==> src/rtl/p4_adder_pipe.sv <==
// Pipelined P4 adder: Kogge-Stone block-carry tree, carry-select block sums, valid/ready handshake.
// Optional signed-overflow output is enabled by defining P4_ADDER_OVF_EN.
module p4_adder_pipe #(
  parameter int NBIT           = 32,
  parameter int NBIT_PER_BLOCK = 4,
  parameter int PIPE_STAGES    = 2
) (
  input  logic            clk,
  input  logic            rst,
  input  logic            in_valid,
  output logic            in_ready,
  input  logic [NBIT-1:0] a,
  input  logic [NBIT-1:0] b,
  input  logic            cin,
  input  logic            sub,
  output logic            out_valid,
  input  logic            out_ready,
  output logic [NBIT-1:0] s,
  output logic            cout
`ifdef P4_ADDER_OVF_EN
  ,
  output logic            ovf
`endif
);

  localparam int NBLK = NBIT / NBIT_PER_BLOCK;
  localparam int LVLS = $clog2(NBLK);

  // Per-block generate/propagate, {g, p}; carry-in is applied only at the sum stage.
  function automatic logic [2*NBLK-1:0] block_gp(input logic [NBIT-1:0] x, input logic [NBIT-1:0] y);
    logic [NBLK-1:0] g;
    logic [NBLK-1:0] p;
    logic [NBIT-1:0] gb;
    logic [NBIT-1:0] pb;
    gb = x & y;
    pb = x ^ y;
    for (int i = 0; i < NBLK; i++) begin
      g[i] = 1'b0;
      p[i] = 1'b1;
      for (int j = 0; j < NBIT_PER_BLOCK; j++) begin
        g[i] = gb[i*NBIT_PER_BLOCK+j] | (pb[i*NBIT_PER_BLOCK+j] & g[i]);
        p[i] = p[i] & pb[i*NBIT_PER_BLOCK+j];
      end
    end
    return {g, p};
  endfunction

  // Applies prefix-tree levels lo+1..hi; level l combines blocks 2^(l-1) apart.
  function automatic logic [2*NBLK-1:0] ks_range(input logic [2*NBLK-1:0] gp, input int lo, input int hi);
    logic [NBLK-1:0] g;
    logic [NBLK-1:0] p;
    logic [NBLK-1:0] low;
    g = gp[2*NBLK-1:NBLK];
    p = gp[NBLK-1:0];
    for (int l = 1; l <= LVLS; l++) begin
      if (l > lo && l <= hi) begin
        low = (NBLK'(1) << (1 << (l - 1))) - NBLK'(1);
        g = g | (p & (g << (1 << (l - 1))));
        p = p & ((p << (1 << (l - 1))) | low);
      end
    end
    return {g, p};
  endfunction

  function automatic logic [NBIT-1:0] sum_sel(input logic [NBIT-1:0] x, input logic [NBIT-1:0] y,
                                              input logic [NBLK-1:0] cb);
    logic [NBIT-1:0]           r;
    logic [NBIT_PER_BLOCK-1:0] s0;
    logic [NBIT_PER_BLOCK-1:0] s1;
    for (int i = 0; i < NBLK; i++) begin
      s0 = x[i*NBIT_PER_BLOCK +: NBIT_PER_BLOCK] + y[i*NBIT_PER_BLOCK +: NBIT_PER_BLOCK];
      s1 = s0 + 1'b1;
      r[i*NBIT_PER_BLOCK +: NBIT_PER_BLOCK] = cb[i] ? s1 : s0;
    end
    return r;
  endfunction

  // Tree level reached by register stage j; the last pre-output register always holds full block carries.
  function automatic int cut_pos(input int j);
    if (j >= PIPE_STAGES - 2) return LVLS;
    return ((j + 1) * LVLS) / (PIPE_STAGES - 1);
  endfunction

  logic [NBIT-1:0]        in_b;
  logic                   in_c;
  logic [2*NBLK-1:0]      in_gp;
  logic [NBIT-1:0]        fin_a;
  logic [NBIT-1:0]        fin_b;
  logic                   fin_c;
  logic                   fin_v;
  logic [2*NBLK-1:0]      fin_gp;
  logic [PIPE_STAGES-1:0] v_all;
  logic [PIPE_STAGES-1:0] load;

  assign in_b  = sub ? ~b : b;
  assign in_c  = sub | cin;
  assign in_gp = block_gp(a, in_b);

  always_comb begin : ready_chain
    logic rdy;
    rdy  = out_ready;
    load = '0;
    for (int k = PIPE_STAGES - 1; k >= 0; k--) begin
      load[k] = ~v_all[k] | rdy;
      rdy     = load[k];
    end
  end

  assign in_ready = load[0];
  assign v_all[PIPE_STAGES-1] = out_valid;

  generate
    if (PIPE_STAGES == 1) begin : g_direct
      assign fin_a  = a;
      assign fin_b  = in_b;
      assign fin_c  = in_c;
      assign fin_v  = in_valid;
      assign fin_gp = ks_range(in_gp, 0, LVLS);
    end else begin : g_pipe
      for (genvar gi = 0; gi < PIPE_STAGES - 1; gi++) begin : g_stage
        logic [NBIT-1:0]   a_reg;
        logic [NBIT-1:0]   b_reg;
        logic              c_reg;
        logic [2*NBLK-1:0] gp_reg;
        logic              v_reg;
        logic [NBIT-1:0]   a_next;
        logic [NBIT-1:0]   b_next;
        logic              c_next;
        logic [2*NBLK-1:0] gp_next;
        logic              v_next;

        if (gi == 0) begin : g_first
          assign a_next  = a;
          assign b_next  = in_b;
          assign c_next  = in_c;
          assign v_next  = in_valid;
          assign gp_next = ks_range(in_gp, 0, cut_pos(0));
        end else begin : g_mid
          assign a_next  = g_stage[gi-1].a_reg;
          assign b_next  = g_stage[gi-1].b_reg;
          assign c_next  = g_stage[gi-1].c_reg;
          assign v_next  = g_stage[gi-1].v_reg;
          assign gp_next = ks_range(g_stage[gi-1].gp_reg, cut_pos(gi - 1), cut_pos(gi));
        end

        assign v_all[gi] = v_reg;

        // Payload only moves with a valid op so bubbles never disturb held data.
        always_ff @(posedge clk) begin
          if (rst) begin
            v_reg  <= 1'b0;
            a_reg  <= '0;
            b_reg  <= '0;
            c_reg  <= 1'b0;
            gp_reg <= '0;
          end else if (load[gi]) begin
            v_reg <= v_next;
            if (v_next) begin
              a_reg  <= a_next;
              b_reg  <= b_next;
              c_reg  <= c_next;
              gp_reg <= gp_next;
            end
          end
        end
      end

      assign fin_a  = g_stage[PIPE_STAGES-2].a_reg;
      assign fin_b  = g_stage[PIPE_STAGES-2].b_reg;
      assign fin_c  = g_stage[PIPE_STAGES-2].c_reg;
      assign fin_v  = g_stage[PIPE_STAGES-2].v_reg;
      assign fin_gp = g_stage[PIPE_STAGES-2].gp_reg;
    end
  endgenerate

  logic [NBLK:0]   blk_carry;
  logic [NBIT-1:0] sum_next;

  assign blk_carry = {fin_gp[2*NBLK-1:NBLK] | (fin_gp[NBLK-1:0] & {NBLK{fin_c}}), fin_c};
  assign sum_next  = sum_sel(fin_a, fin_b, blk_carry[NBLK-1:0]);

`ifdef P4_ADDER_OVF_EN
  logic ovf_next;
  assign ovf_next = (fin_a[NBIT-1] == fin_b[NBIT-1]) & (sum_next[NBIT-1] != fin_a[NBIT-1]);
`endif

  always_ff @(posedge clk) begin
    if (rst) begin
      out_valid <= 1'b0;
      s         <= '0;
      cout      <= 1'b0;
`ifdef P4_ADDER_OVF_EN
      ovf       <= 1'b0;
`endif
    end else if (load[PIPE_STAGES-1]) begin
      out_valid <= fin_v;
      if (fin_v) begin
        s    <= sum_next;
        cout <= blk_carry[NBLK];
`ifdef P4_ADDER_OVF_EN
        ovf  <= ovf_next;
`endif
      end
    end
  end

endmodule

==> config.mk <==
export PLATFORM = ihp-sg13g2
export DESIGN_NAME = p4_adder_pipe
export DESIGN_NICKNAME = d
export VERILOG_FILES = /design/src/rtl/p4_adder_pipe.sv
export SDC_FILE = /design/constraint.sdc
export NUM_CORES = 1
export LEC_CHECK = 0
export ABC_AREA = 1
export BUFFER_PORTS_ARGS = -buffer_cell sg13g2_buf_2
export CAP_MARGIN = 15
export CELL_PAD_IN_SITES_DETAIL_PLACEMENT = 0
export CELL_PAD_IN_SITES_GLOBAL_PLACEMENT = 1
export CORE_MARGIN = 20
export CORE_UTILIZATION = 46
export DETAILED_ROUTE_END_ITERATION = 10
export PLACE_DENSITY = 0.93
export SLEW_MARGIN = 20
export SYNTH_ARGS = -nofsm -noshare
export SYNTH_HDL_FRONTEND = slang
export SYNTH_SLANG_ARGS = --single-unit
==> constraint.sdc <==
create_clock -name clk -period 1.85 [get_ports clk]
set_clock_uncertainty 0.15 [all_clocks]
set_input_delay 0.37 -clock clk [delete_from_list [all_inputs] [get_ports clk]]
set_output_delay 0.37 -clock clk [all_outputs]
set_load 0.01 [all_outputs]
==> results.md, run 1 <==
* CTS Root Cell: buf_8
* Final period util at roughly 83%
* Final Setup Violations at 0
* Max-fanout violation count at 1
* CTS Hold Bufs at 0
* Die Y-Extent at about 200 um
* Routed vias/inst at 5.27
* Post-DP HPWL at between 15,000 and 20,000 um
* Placed cells at approximately 1,100
* Register area at roughly 5700 um2
* Die X at 203 um
* Core area at 25,900 um2
* Fmax at ~650 MHz
* ANT nets after route at 0
* Area of the multi-input gates at between 5000 and 6000 um2
* Number of post-CTS setup repair buffers at 0
* H-tree level count at 5
* Failing checks: fanout limit
* Worst EP arrival at around 1.6 ns
* Top cells by area, synth: dfrbpq_1 46%, a21oi_1 9.1%, o21ai_1 9.1%, xor2_1 8.5%, nand2_1 4.5%
* Clock tree buffer depth at 3
* Clk sink count at 116
* Largest net degree at the start of global routing at 17
* Starting Density at about 47%
* Ys Warns at 1
* Seq/Total Area, Yosys at between 40% and 50%
* Place WS at -0.0492 ns
* Final WS setup at 0.315 ns
* CTS clk-pin slew, worst paths at roughly 0.02 ns
* Slew Limit Fails at 0
* Starting DRT DRC Count at between 200 and 250
* Critical Path End Type: flip-flop
* Mapped Area at between 10,000 and 15,000 um2
* # DRC at 0
* Final hold violations at 0
* Avg Cell Area, Syn at 15.0 um2
* Critical path class: in -> reg
* Global-route wire length before repair at roughly 39,000 um
* WL per Instance at 21.4 um
* Boundary pin count at approximately 110
* Tmin final at ~1.5 ns
* Worst slew pin tran at 0.249 ns
* Worst min path class: in -> reg
* Synth area leader: dfrbpq_1
* Predominant post-synthesis flop cell: dfrbpq_1
* Share of cells above drive strength 1 at between 10% and 20%
* Status: finished with violations
* PD cells at between 500 and 600 nW/um2
* Area delta synth->final at 30.5%
* Non-Filler Instances at 1,147
* Drt first pass iters at 4
* # diodes at 0
* Fillers at about 1,400
* IO buf count at 104
* Worst-Skew Late Latency at roughly 0.36 ns
* Via count at 6,041
* Site row count at 42
* Share of Yosys cell area claimed by the top area cell type at a little under half
* Total wire length at 24,500 um
* Cts repair resizes at 0
* Flop2flop setup slack at approximately 0.36 ns
* Max Fanout on Critical Path at 8
* Tap cells at 0
* Placer Congestion at around 0.52
* Worst VDD drop at around 9.4 mV
* Die area at slightly above 40,000 um2
* CTS tree: built
* GRT Total Usage at ~8.0%
* Antenna violations before repair at 0
* Vias in the first global route at between 6,000 and 7,000
* Distinct cell type count after synthesis at 31
* CP startpoint kind: primary input
* Max cap viols at 0
* Leakage dissipation at 711 nW
* WP data required at 1.94 ns
* GRT Residual Overflow at 0
* Synth Instances at 819
* Most frequent cells in the layout: 123 x o21ai_1, 123 x a21oi_1, 116 x dfrbpq_1, 116 x tiehi, 114 x buf_2
* CTS Buf Count at 49
* Seq cells post-synth at 116
* RSZ-0062 raised after global routing: no
* Slew HR at roughly nine tenths
* Total chip power at around 8.1 mW
* Nets at around 1,200
## sequential cells by signal, indices dropped and copies added, names as in the netlist
name,cells
fin_b,32
cout,1
out_valid,1
s,32
fin_a,32
fin_v,1
fin_c,1
fin_gp,16
## critical path, stage by stage
cell and delay [ns]:
buf_2 0.11, buf_8 0.11, xnor2_1 0.10, nor2b_1 0.05
nor2_1 0.11, nand2_1 0.10, nor2_2 0.08, nand3_1 0.09
nand2_2 0.06, nand2_2 0.05, nand2_2 0.04, nand2_2 0.05
nand2_2 0.04, nand3_1 0.07, nand2_1 0.07, nand2_2 0.06
a21oi_2 0.05
## synthesized netlist by cell type, types with 4 or more instances
| library cell | instances |
|---|---|
| a21oi_1 | 123 |
| o21ai_1 | 123 |
| dfrbpq_1 | 116 |
| inv_1 | 101 |
| nand2_1 | 77 |
| xor2_1 | 72 |
| nor2_1 | 37 |
| buf_1 | 35 |
| xnor2_1 | 30 |
| nor2b_1 | 17 |
| a22oi_1 | 16 |
| nand2_2 | 10 |
| nand3_1 | 10 |
| nor2_2 | 8 |
| nand2b_1 | 7 |
| a21oi_2 | 6 |
| a221oi_1 | 5 |
| buf_16 | 4 |
## cell families after synthesis
kind of cell	count (synthesis)	share of synthesized area [%]
other	1	0.0591
xor gates and xnor gates	102	12.1
buffers and inverters	144	8.27
DFF	116	46.3
and+or+nand+nor	180	12.2
AOI/OAI and AO/OA	276	21.2
## where the power goes
part / internal (mW) / switching [mW]
logic: 0.364 / 0.498
clock network: 2.58 / 1.02
registers: 3.61 / 0.0735
## per-stage QoR
stage               hold slack, ns  util (%)  instance area (um2)  setup TNS, ns
floorplan                    0.124         -                13100              0
global placement             0.134      55.8                14500        -0.0102
detailed placement           0.136      55.8                14500         -0.168
CTS                         0.0312      61.9                16000              0
global route                0.0379      61.9                16000              0
finish                      0.0539      61.9                16000              0
## final timing paths
kind         startpoint          to  depth (start not counted)
min               a[15]   fin_a[15]                          3
max reg2reg       fin_c       s[23]                         10
min reg2reg   fin_a[11]   fin_a[11]                          2
max                 sub  fin_gp[15]                         17
## per-layer routing
layer	track usage (%)	wire (um)	up-vias
Metal4	0.0319	736	0
Metal3	12.7	10800	98
Metal2	19.9	13000	2622
Metal1	-	-	3321
Metal5	0	0	-
## layout make-up
cell class,instances,area share [%]
Inverter,104,3.56
Sequential cell,116,35.4
Clock inverter,12,0.407
Multi-Input combinational cell,558,34.8
Clock buffer,49,9.38
Tie cell,116,5.25
Timing Repair Buffer,192,11.1
Power figures use the tool's default switching activity.
==> run 2, diff against run 1 <==
Settings changed: CORE_UTILIZATION 46 to 41, PLACE_DENSITY 0.93 to 0.88.
Clock period 1.85 ns to 1.2 ns, I/O delays scaled along.
==> run 2 against run 1 <==
Compared with the run above:
- the flow finishes with violations (fanout limit, setup timing)
- combinational power increased by 100%
- utilization grew 1.2 points
- register-to-register slack got worse by 0.47 ns
- via count is 12% higher
- clock power grew 55%
- setup slack worse by 0.50 ns
- worst hold slack worse by 0.035 ns
- routed wire length grew 11%
- critical path depth decreased by 3
- non-clock buffer count is 206 higher
==> results.md, run 2 (synthesis gave the netlist of run 1 again) <==
* Final core area utilization at 63.1% (+1.2 points)
* ANT nets after route at 0 (unchanged)
* GRT Residual Overflow at 0 (unchanged)
* Die area at 45,400 um2 (+9.7%)
* Largest net degree at the start of global routing at 17 (unchanged)
* CTS tree: built
* Origin of the critical flop-to-flop path: fin_a[5]
* Nets at 1,413 (+17%)
* Placer Congestion at 0.513 (-2.1%)
* Antenna violations before repair at 0 (unchanged)
* Worst VDD drop at 8.74 mV (-7.4%)
* CTS Root Cell: buf_8
* Site row count at 45 (+7.1%)
* Status: finished with violations
* Most common cell after layout, fill and taps aside: buf_1
* Final Setup Violations at 16 (+16)
* Critical path's largest stage delay at 0.16 ns (+0.05 ns)
* Routed vias/inst at 5.00 (-5.1%)
* Global-route wire length before repair at 43,300 um (+12%)
* Final hold violations at 0 (unchanged)
* Share of cells above drive strength 1 at 22.3% (+4.4 points)
* Fin area at 18,500 um2 (+16%)
* Max-fanout violation count at 1 (unchanged)
* IO buf count at 104 (unchanged)
* Fmax at a little over 700 MHz
* Boundary pin count at 105 (unchanged)
* Via count at 6,766 (+12%)
* Flop2flop setup slack at -0.11 ns (-0.47 ns)
* Failing checks: fanout limit, setup timing
* Critical Path End Type: flip-flop
* GRT Total Usage at 8.22% (+0.26 points)
* Setup TNS at -1.62 ns (-1.62 ns)
* Worst min path class: in -> reg
* Vias in the first global route at 6,998 (+12%)
* RSZ-0062 raised after global routing: yes
* Largest delay share family, worst path: simple AND/OR/NAND/NOR gates
* Core area at 29,400 um2 (+13%)
* CTS clk-pin slew, worst paths at 0.02 ns (about the same)
* Worst EP arrival at 1.48 ns (-0.15 ns)
* Total wire length at 27,200 um (+11%)
* Slew HR at 91.8% (+1.7 points)
* WL per Instance at 20.1 um (-5.9%)
* DP Area at 15,700 um2 (+8.6%)
* Critical path class: in -> reg
* Max Fanout on Critical Path at 8 (unchanged)
* # diodes at 0 (unchanged)
* Critical-path cell list: buf_16, buf_16, xor2_1, nand2_1, nand2_2, nor3_2, nand4_1, nor2_2, nand2_2, nor2b_2, nand2_2, nor2_2, nand3_1, a21oi_2
* Starting DRT DRC Count at 272 (+30%)
* Hold-critical path depth at 4 (+1)
* CP max stage cell: nand4_1
* Worst-Skew Late Latency at 0.37 ns (about the same)
* Worst slew pin tran at 0.206 ns (-0.0424 ns)
* WP data required at 1.29 ns (-0.65 ns)
* Clock tree buffer depth at 3 (unchanged)
* Clk sink count at 116 (unchanged)
* Tmin final at 1.39 ns
* H-tree level count at 5 (unchanged)
* CTS Buf Count at 49 (unchanged)
* Reg2reg end: s[7]
* Worst-case reg-to-reg path depth at 8 (-2)
* Area delta synth->final at 51.0%
* Die X at 213 um (+4.8%)
* Post-DP HPWL at 20,400 um (+6.5%)
* Starting Density at 41.8% (-5.6 points)
* Most frequent cells in the layout: 202 x buf_1, 128 x buf_2, 123 x o21ai_1
* Leakage dissipation at 826 nW (+16%)
* Worst Hold Endpoint: fin_a[18]
* Drt first pass iters at 4 (unchanged)
* Tap cells at 0 (unchanged)
* Hold Crit Start: a[18]
* Final period util at 116%
* CP startpoint kind: primary input
* Final WS setup at -0.189 ns (-0.504 ns)
* Most frequent CP cell: nand2_2
* PD cells at 701 nW/um2 (+38%)
* Max cap viols at 0 (unchanged)
* Slew Limit Fails at 0 (unchanged)
* # DRC at 0 (unchanged)
* Die Y-Extent at 213 um (+4.8%)
* WP buf/inv at 2 (unchanged)
run 2: cell types whose count changed in the layout (fill, tap and decap cells not counted), sizes merged:
cell	delta
buf	+176
dlygate4sd3	+30
run 2: where the power goes:
group | total [mW] | switching, mW | internal, mW
Combinational | 1.74 | 0.877 | 0.864
Clock | 5.56 | 1.58 | 3.97
Sequential | 5.69 | 0.115 | 5.58
Total | 13.0 | 2.57 | 10.4
run 2: through the flow:
stage / worst slack (ns) / hold WS (ns) / std cells / total power, mW
after global routing: -0.244 / 0.0139 / 1353 / 13.5
final: -0.189 / 0.0191 / 1353 / 13.0
after global placement: -0.527 / 0.135 / 1223 / 7.20
after floorplan: -0.283 / 0.124 / 934 / 6.59
after detailed placement: -0.576 / 0.143 / 1224 / 7.23
after CTS: -0.122 / 0.00147 / 1347 / 13.0
run 2: worst register-to-register path, stage by stage, from the launching register on:
cell and delay (ns):
dfrbpq_2 0.19, xor2_1 0.12, nand2b_1 0.09, o21ai_1 0.09, xor2_1 0.18, and2_2 0.15
xor2_1 0.10, nand2_1 0.06, a21oi_1 0.06
run 2: worst max path at each step:
| stage | start | endpoint | slack, ns | cells after the start |
|---|---|---|---|---|
| CTS | sub | fin_gp[7] | -0.12 | 14 |
| floorplan | sub | fin_gp[6] | -0.28 | 12 |
| global placement | sub | fin_gp[14] | -0.53 | 17 |
| detailed placement | sub | fin_gp[15] | -0.58 | 17 |
| finish | sub | fin_gp[6] | -0.19 | 14 |
| global route | sub | fin_gp[7] | -0.24 | 13 |
run 2: routing by layer:
layer,up-vias,wire length [um],GRT usage (%)
Metal4,0,699,0.148
Metal5,-,0,0
Metal2,2938,15000,21.1
Metal3,95,11500,12.7
Metal1,3733,-,-
run 2: timing repair:
item,4_1_cts,5_1_grt
hold endpoints to repair,30,0
resized for setup,36,57
setup buffers,33,11
pin swaps,29,54
hold buffers,30,0
setup endpoints to repair,53,67
run 2: layout make-up:
| class | count | area [um2] |
|---|---|---|
| fill | 1505 | 10800 |
| sequential | 116 | 5720 |
| multi-input combinational | 558 | 5700 |
| timing repair buffer | 398 | 4130 |
| clock buffer | 49 | 1500 |
| tie | 116 | 842 |
| inverter | 104 | 590 |
| clock inverter | 12 | 65.3 |
==> run 3, diff against run 2 <==
Settings changed: ABC_AREA 1 to unset.
==> run 3 against run 2 <==
Compared with the run above:
- the run still ends with fanout limit, setup timing unresolved
- die area increased by 4.9%
- fmax decreased by 15%
- largest power group unchanged
- critical endpoint is now fin_gp[12]
- routed wire length increased by 23%
- final cell count increased by 7.3%
- worst hold slack improved by 0.050 ns
- sequential share of layout area decreased by 3.8 points
- setup slack got worse by 0.24 ns
- final area increased by 14%
==> results.md, run 3 <==
* Status: finished with violations
* Failing checks: fanout limit, setup timing
* IO buf count at 104 (unchanged)
* Area delta synth->final at 61.6%
* Metal2 Wirelength at 19,200 um (+28%)
* Total chip power at 13.4 mW (+2.9%)
* Largest net degree at the start of global routing at 17 (unchanged)
* Synth area leader: dfrbpq_1
* Clock tree buffer depth at 3 (unchanged)
* H-tree level count at 5 (unchanged)
* Fmax at 614 MHz (-15%)
* Tmin final at 1.63 ns (+0.240 ns)
* Metal3 WL post-DR at 12,900 um (+12%)
* Tap cells at 0 (unchanged)
* # diodes at 0 (unchanged)
* Slew Limit Fails at 0 (unchanged)
* Starting DRT DRC Count at 357 (+31%)
* Via count at 7,742 (+14%)
* Area of the multi-input gates at 7590 um2 (+33%)
* Synth Instances at 899 (+9.8%)
* Register area at 5690 um2 (-0.57%)
* Antenna violations before repair at 0 (unchanged)
* Final period util at 136% (+20 points)
* Final hold violations at 0 (unchanged)
* Comb pwr share at 15.6% (+2.2 points)
* Critical-path cell list: buf_16, buf_16, xor2_1, a22oi_1, nand4_1, a221oi_1, o21ai_1, a221oi_1, buf_2, buf_1, nand2_2, a21oi_1
* Starting Density at 42.2% (+0.38 points)
* RSZ-0062 raised after global routing: yes
* Core area at 30,900 um2 (+5.1%)
* Share of Yosys cell area claimed by the top area cell type at 43.6% (-2.6 points)
* Post-DP HPWL at 23,000 um (+13%)
* Placer Congestion at 0.511 (-0.41%)
* Site row count at 46 (+2.2%)
* Worst min path class: in -> reg
* Critical path's largest stage delay at 0.21 ns (+0.05 ns)
* Origin of the critical flop-to-flop path: out_valid
* Worst slew pin tran at 0.244 ns (+0.0382 ns)
* CTS tree: built
* Slew HR at 90.3% (-1.5 points)
* Clk sink count at 116 (unchanged)
* Routed vias/inst at 5.33 (+6.6%)
* Share of cells above drive strength 1 at 29.5% (+7.2 points)
* Reg power frac at 42.4% (-1.4 points)
* Max-fanout violation count at 1 (unchanged)
* CTS Root Cell: buf_8
* GRT Total Usage at 8.56% (+0.33 points)
* Boundary pin count at 105 (unchanged)
* Metal4 WL post-DR at 1400 um (+100%)
* Max Fanout on Critical Path at 5 (-3)
* Nets at 1,511 (+6.9%)
* ANT nets after route at 0 (unchanged)
* Max cap viols at 0 (unchanged)
* Final core area utilization at 68.2% (+5.1 points)
* Most frequent cells in the layout: 207 x buf_1, 127 x buf_2, 116 x tiehi
* CTS Buf Count at 49 (unchanged)
* Largest delay share family, worst path: compound AO/OA/AOI/OAI gates
* Avg Cell Area, Syn at 14.5 um2 (-3.4%)
* Die area at 47,600 um2 (+4.9%)
* Worst EP arrival at 1.72 ns (+0.24 ns)
* WP buf/inv at 4 (+2)
* Worst-Skew Late Latency at 0.37 ns (about the same)
* Final Setup Violations at 85 (+69)
* Seq/Total Area, Yosys at 43.6% (-2.6 points)
* Fillers at 1,412 (-6.2%)
* Final WS setup at -0.429 ns (-0.240 ns)
* Psw at 2.78 mW (+8.1%)
* Die X at 218 um (+2.4%)
* Most common cell after layout, fill and taps aside: buf_1
* Synth cell count leaders: 143 x nor2_1, 126 x nand2_1, 116 x dfrbpq_1, 85 x a21oi_1, 64 x xor2_1
* Setup TNS at -7.56 ns (-5.94 ns)
* Drt first pass iters at 5 (+1)
* Distinct cell type count after synthesis at 33 (+6.5%)
* Leakage dissipation at 811 nW (-1.8%)
* Worst VDD drop at 21.3 mV (+140%)
* Net Sw Frac at 20.8% (+1.0 points)
* # DRC at 0 (unchanged)
* CP startpoint kind: primary input
* Seq cells post-synth at 116 (unchanged)
* Top-count cell post-synth: nor2_1
* WL per Instance at 23.1 um (+15%)
* Predominant post-synthesis flop cell: dfrbpq_1
* Clock power share at 42.1% (-0.7 points)
* CTS clk-pin slew, worst paths at 0.02 ns (about the same)
* WP data required at 1.29 ns (about the same)
* Fin area at 21,100 um2 (+14%)
* Critical Path End Type: flip-flop
* PD cells at 635 nW/um2 (-9.3%)
* Vias in the first global route at 7,544 (+7.8%)
* Die Y-Extent at 218 um (+2.4%)
* Global-route wire length before repair at 48,200 um (+11%)
* Top cells by area, synth: dfrbpq_1 44%, nor2_1 8.0%, xor2_1 7.1%, nand2_1 7.0%, xnor2_1 6.6%
* Power Internal at 10.6 mW (+1.7%)
* GRT Residual Overflow at 0 (unchanged)
* Total wire length at 33,600 um (+23%)
* Hold Crit Start: b[19]
* DP Area at 16,600 um2 (+5.8%)
* Mapped Area at 13,000 um2 (+6.0%)
* Critical path class: in -> reg
* Ys Warns at 1 (unchanged)
* Crit path from: sub
* CP max stage cell: a221oi_1
run 3: logic make-up (layout without fill, tap and decap cells):
kind of cell / after synthesis / count (layout) / share of synthesized area, %
muxes: 1 / 1 / 0.139
AOI/OAI and AO/OA: 170 / 170 / 12.7
DFF: 116 / 116 / 43.6
buffers and inverters: 89 / 527 / 5.18
and+or+nand+nor: 399 / 399 / 24.5
other: 1 / 116 / 0.0557
xor gates and xnor gates: 123 / 123 / 13.7
run 3: timing repair:
item,in CTS,in global routing
pin swaps,85,143
hold endpoints to repair,38,0
setup buffers,43,34
hold buffers,35,0
resized for setup,105,197
setup endpoints to repair,86,108
run 3: area by class of cell:
| class | instances | share of cell area (%) |
|---|---|---|
| Clock inverter | 12 | 0.310 |
| Tie cell | 116 | 4.00 |
| Timing Repair Buffer | 433 | 24.6 |
| Multi-Input combinational cell | 693 | 36.1 |
| Inverter | 32 | 0.827 |
| Sequential cell | 116 | 27.0 |
| Clock buffer | 50 | 7.18 |
run 3: through the flow:
step	hold slack, ns	worst slack, ns	cells
final	0.0693	-0.429	1452
after global routing	0.0531	-0.545	1452
after CTS	0.0204	-0.286	1436
after detailed placement	0.133	-0.744	1316
after global placement	0.130	-0.687	1316
after floorplan	0.113	-0.489	1014
run 3: per-layer routing:
layer	share of wire, %	global-route usage [%]
Metal5	0	0
Metal4	4.2	0.102
Metal3	39	12.5
Metal2	57	22.9
run 3: worst reg2reg max path: cells and delay by family, from the launching register on:
| kind | cells | stage delay, ns |
|---|---|---|
| buf+inv | 1 | 0.10 |
| flops | 1 | 0.17 |
| compound gates | 1 | 0.06 |
| simple gates | 7 | 0.85 |
run 3: final timing paths:
check | cells after the start | slack (ns) | to
hold reg to reg | 2 | 0.14 | s[0]
setup reg to reg | 9 | -0.25 | fin_gp[5]
hold / removal | 5 | 0.07 | fin_b[19]
setup / recovery | 12 | -0.43 | fin_gp[12]
run 3: power groups by stage:
stage          Clock (mW)  Combinational [mW]  Sequential (mW)
2_1_floorplan           0               0.898             5.69
5_1_grt              5.89                2.25             5.68
3_5_place_dp            0                1.55             5.69
6_report             5.63                2.08             5.67
3_3_place_gp            0                1.52             5.68
4_1_cts              5.63                1.79             5.66
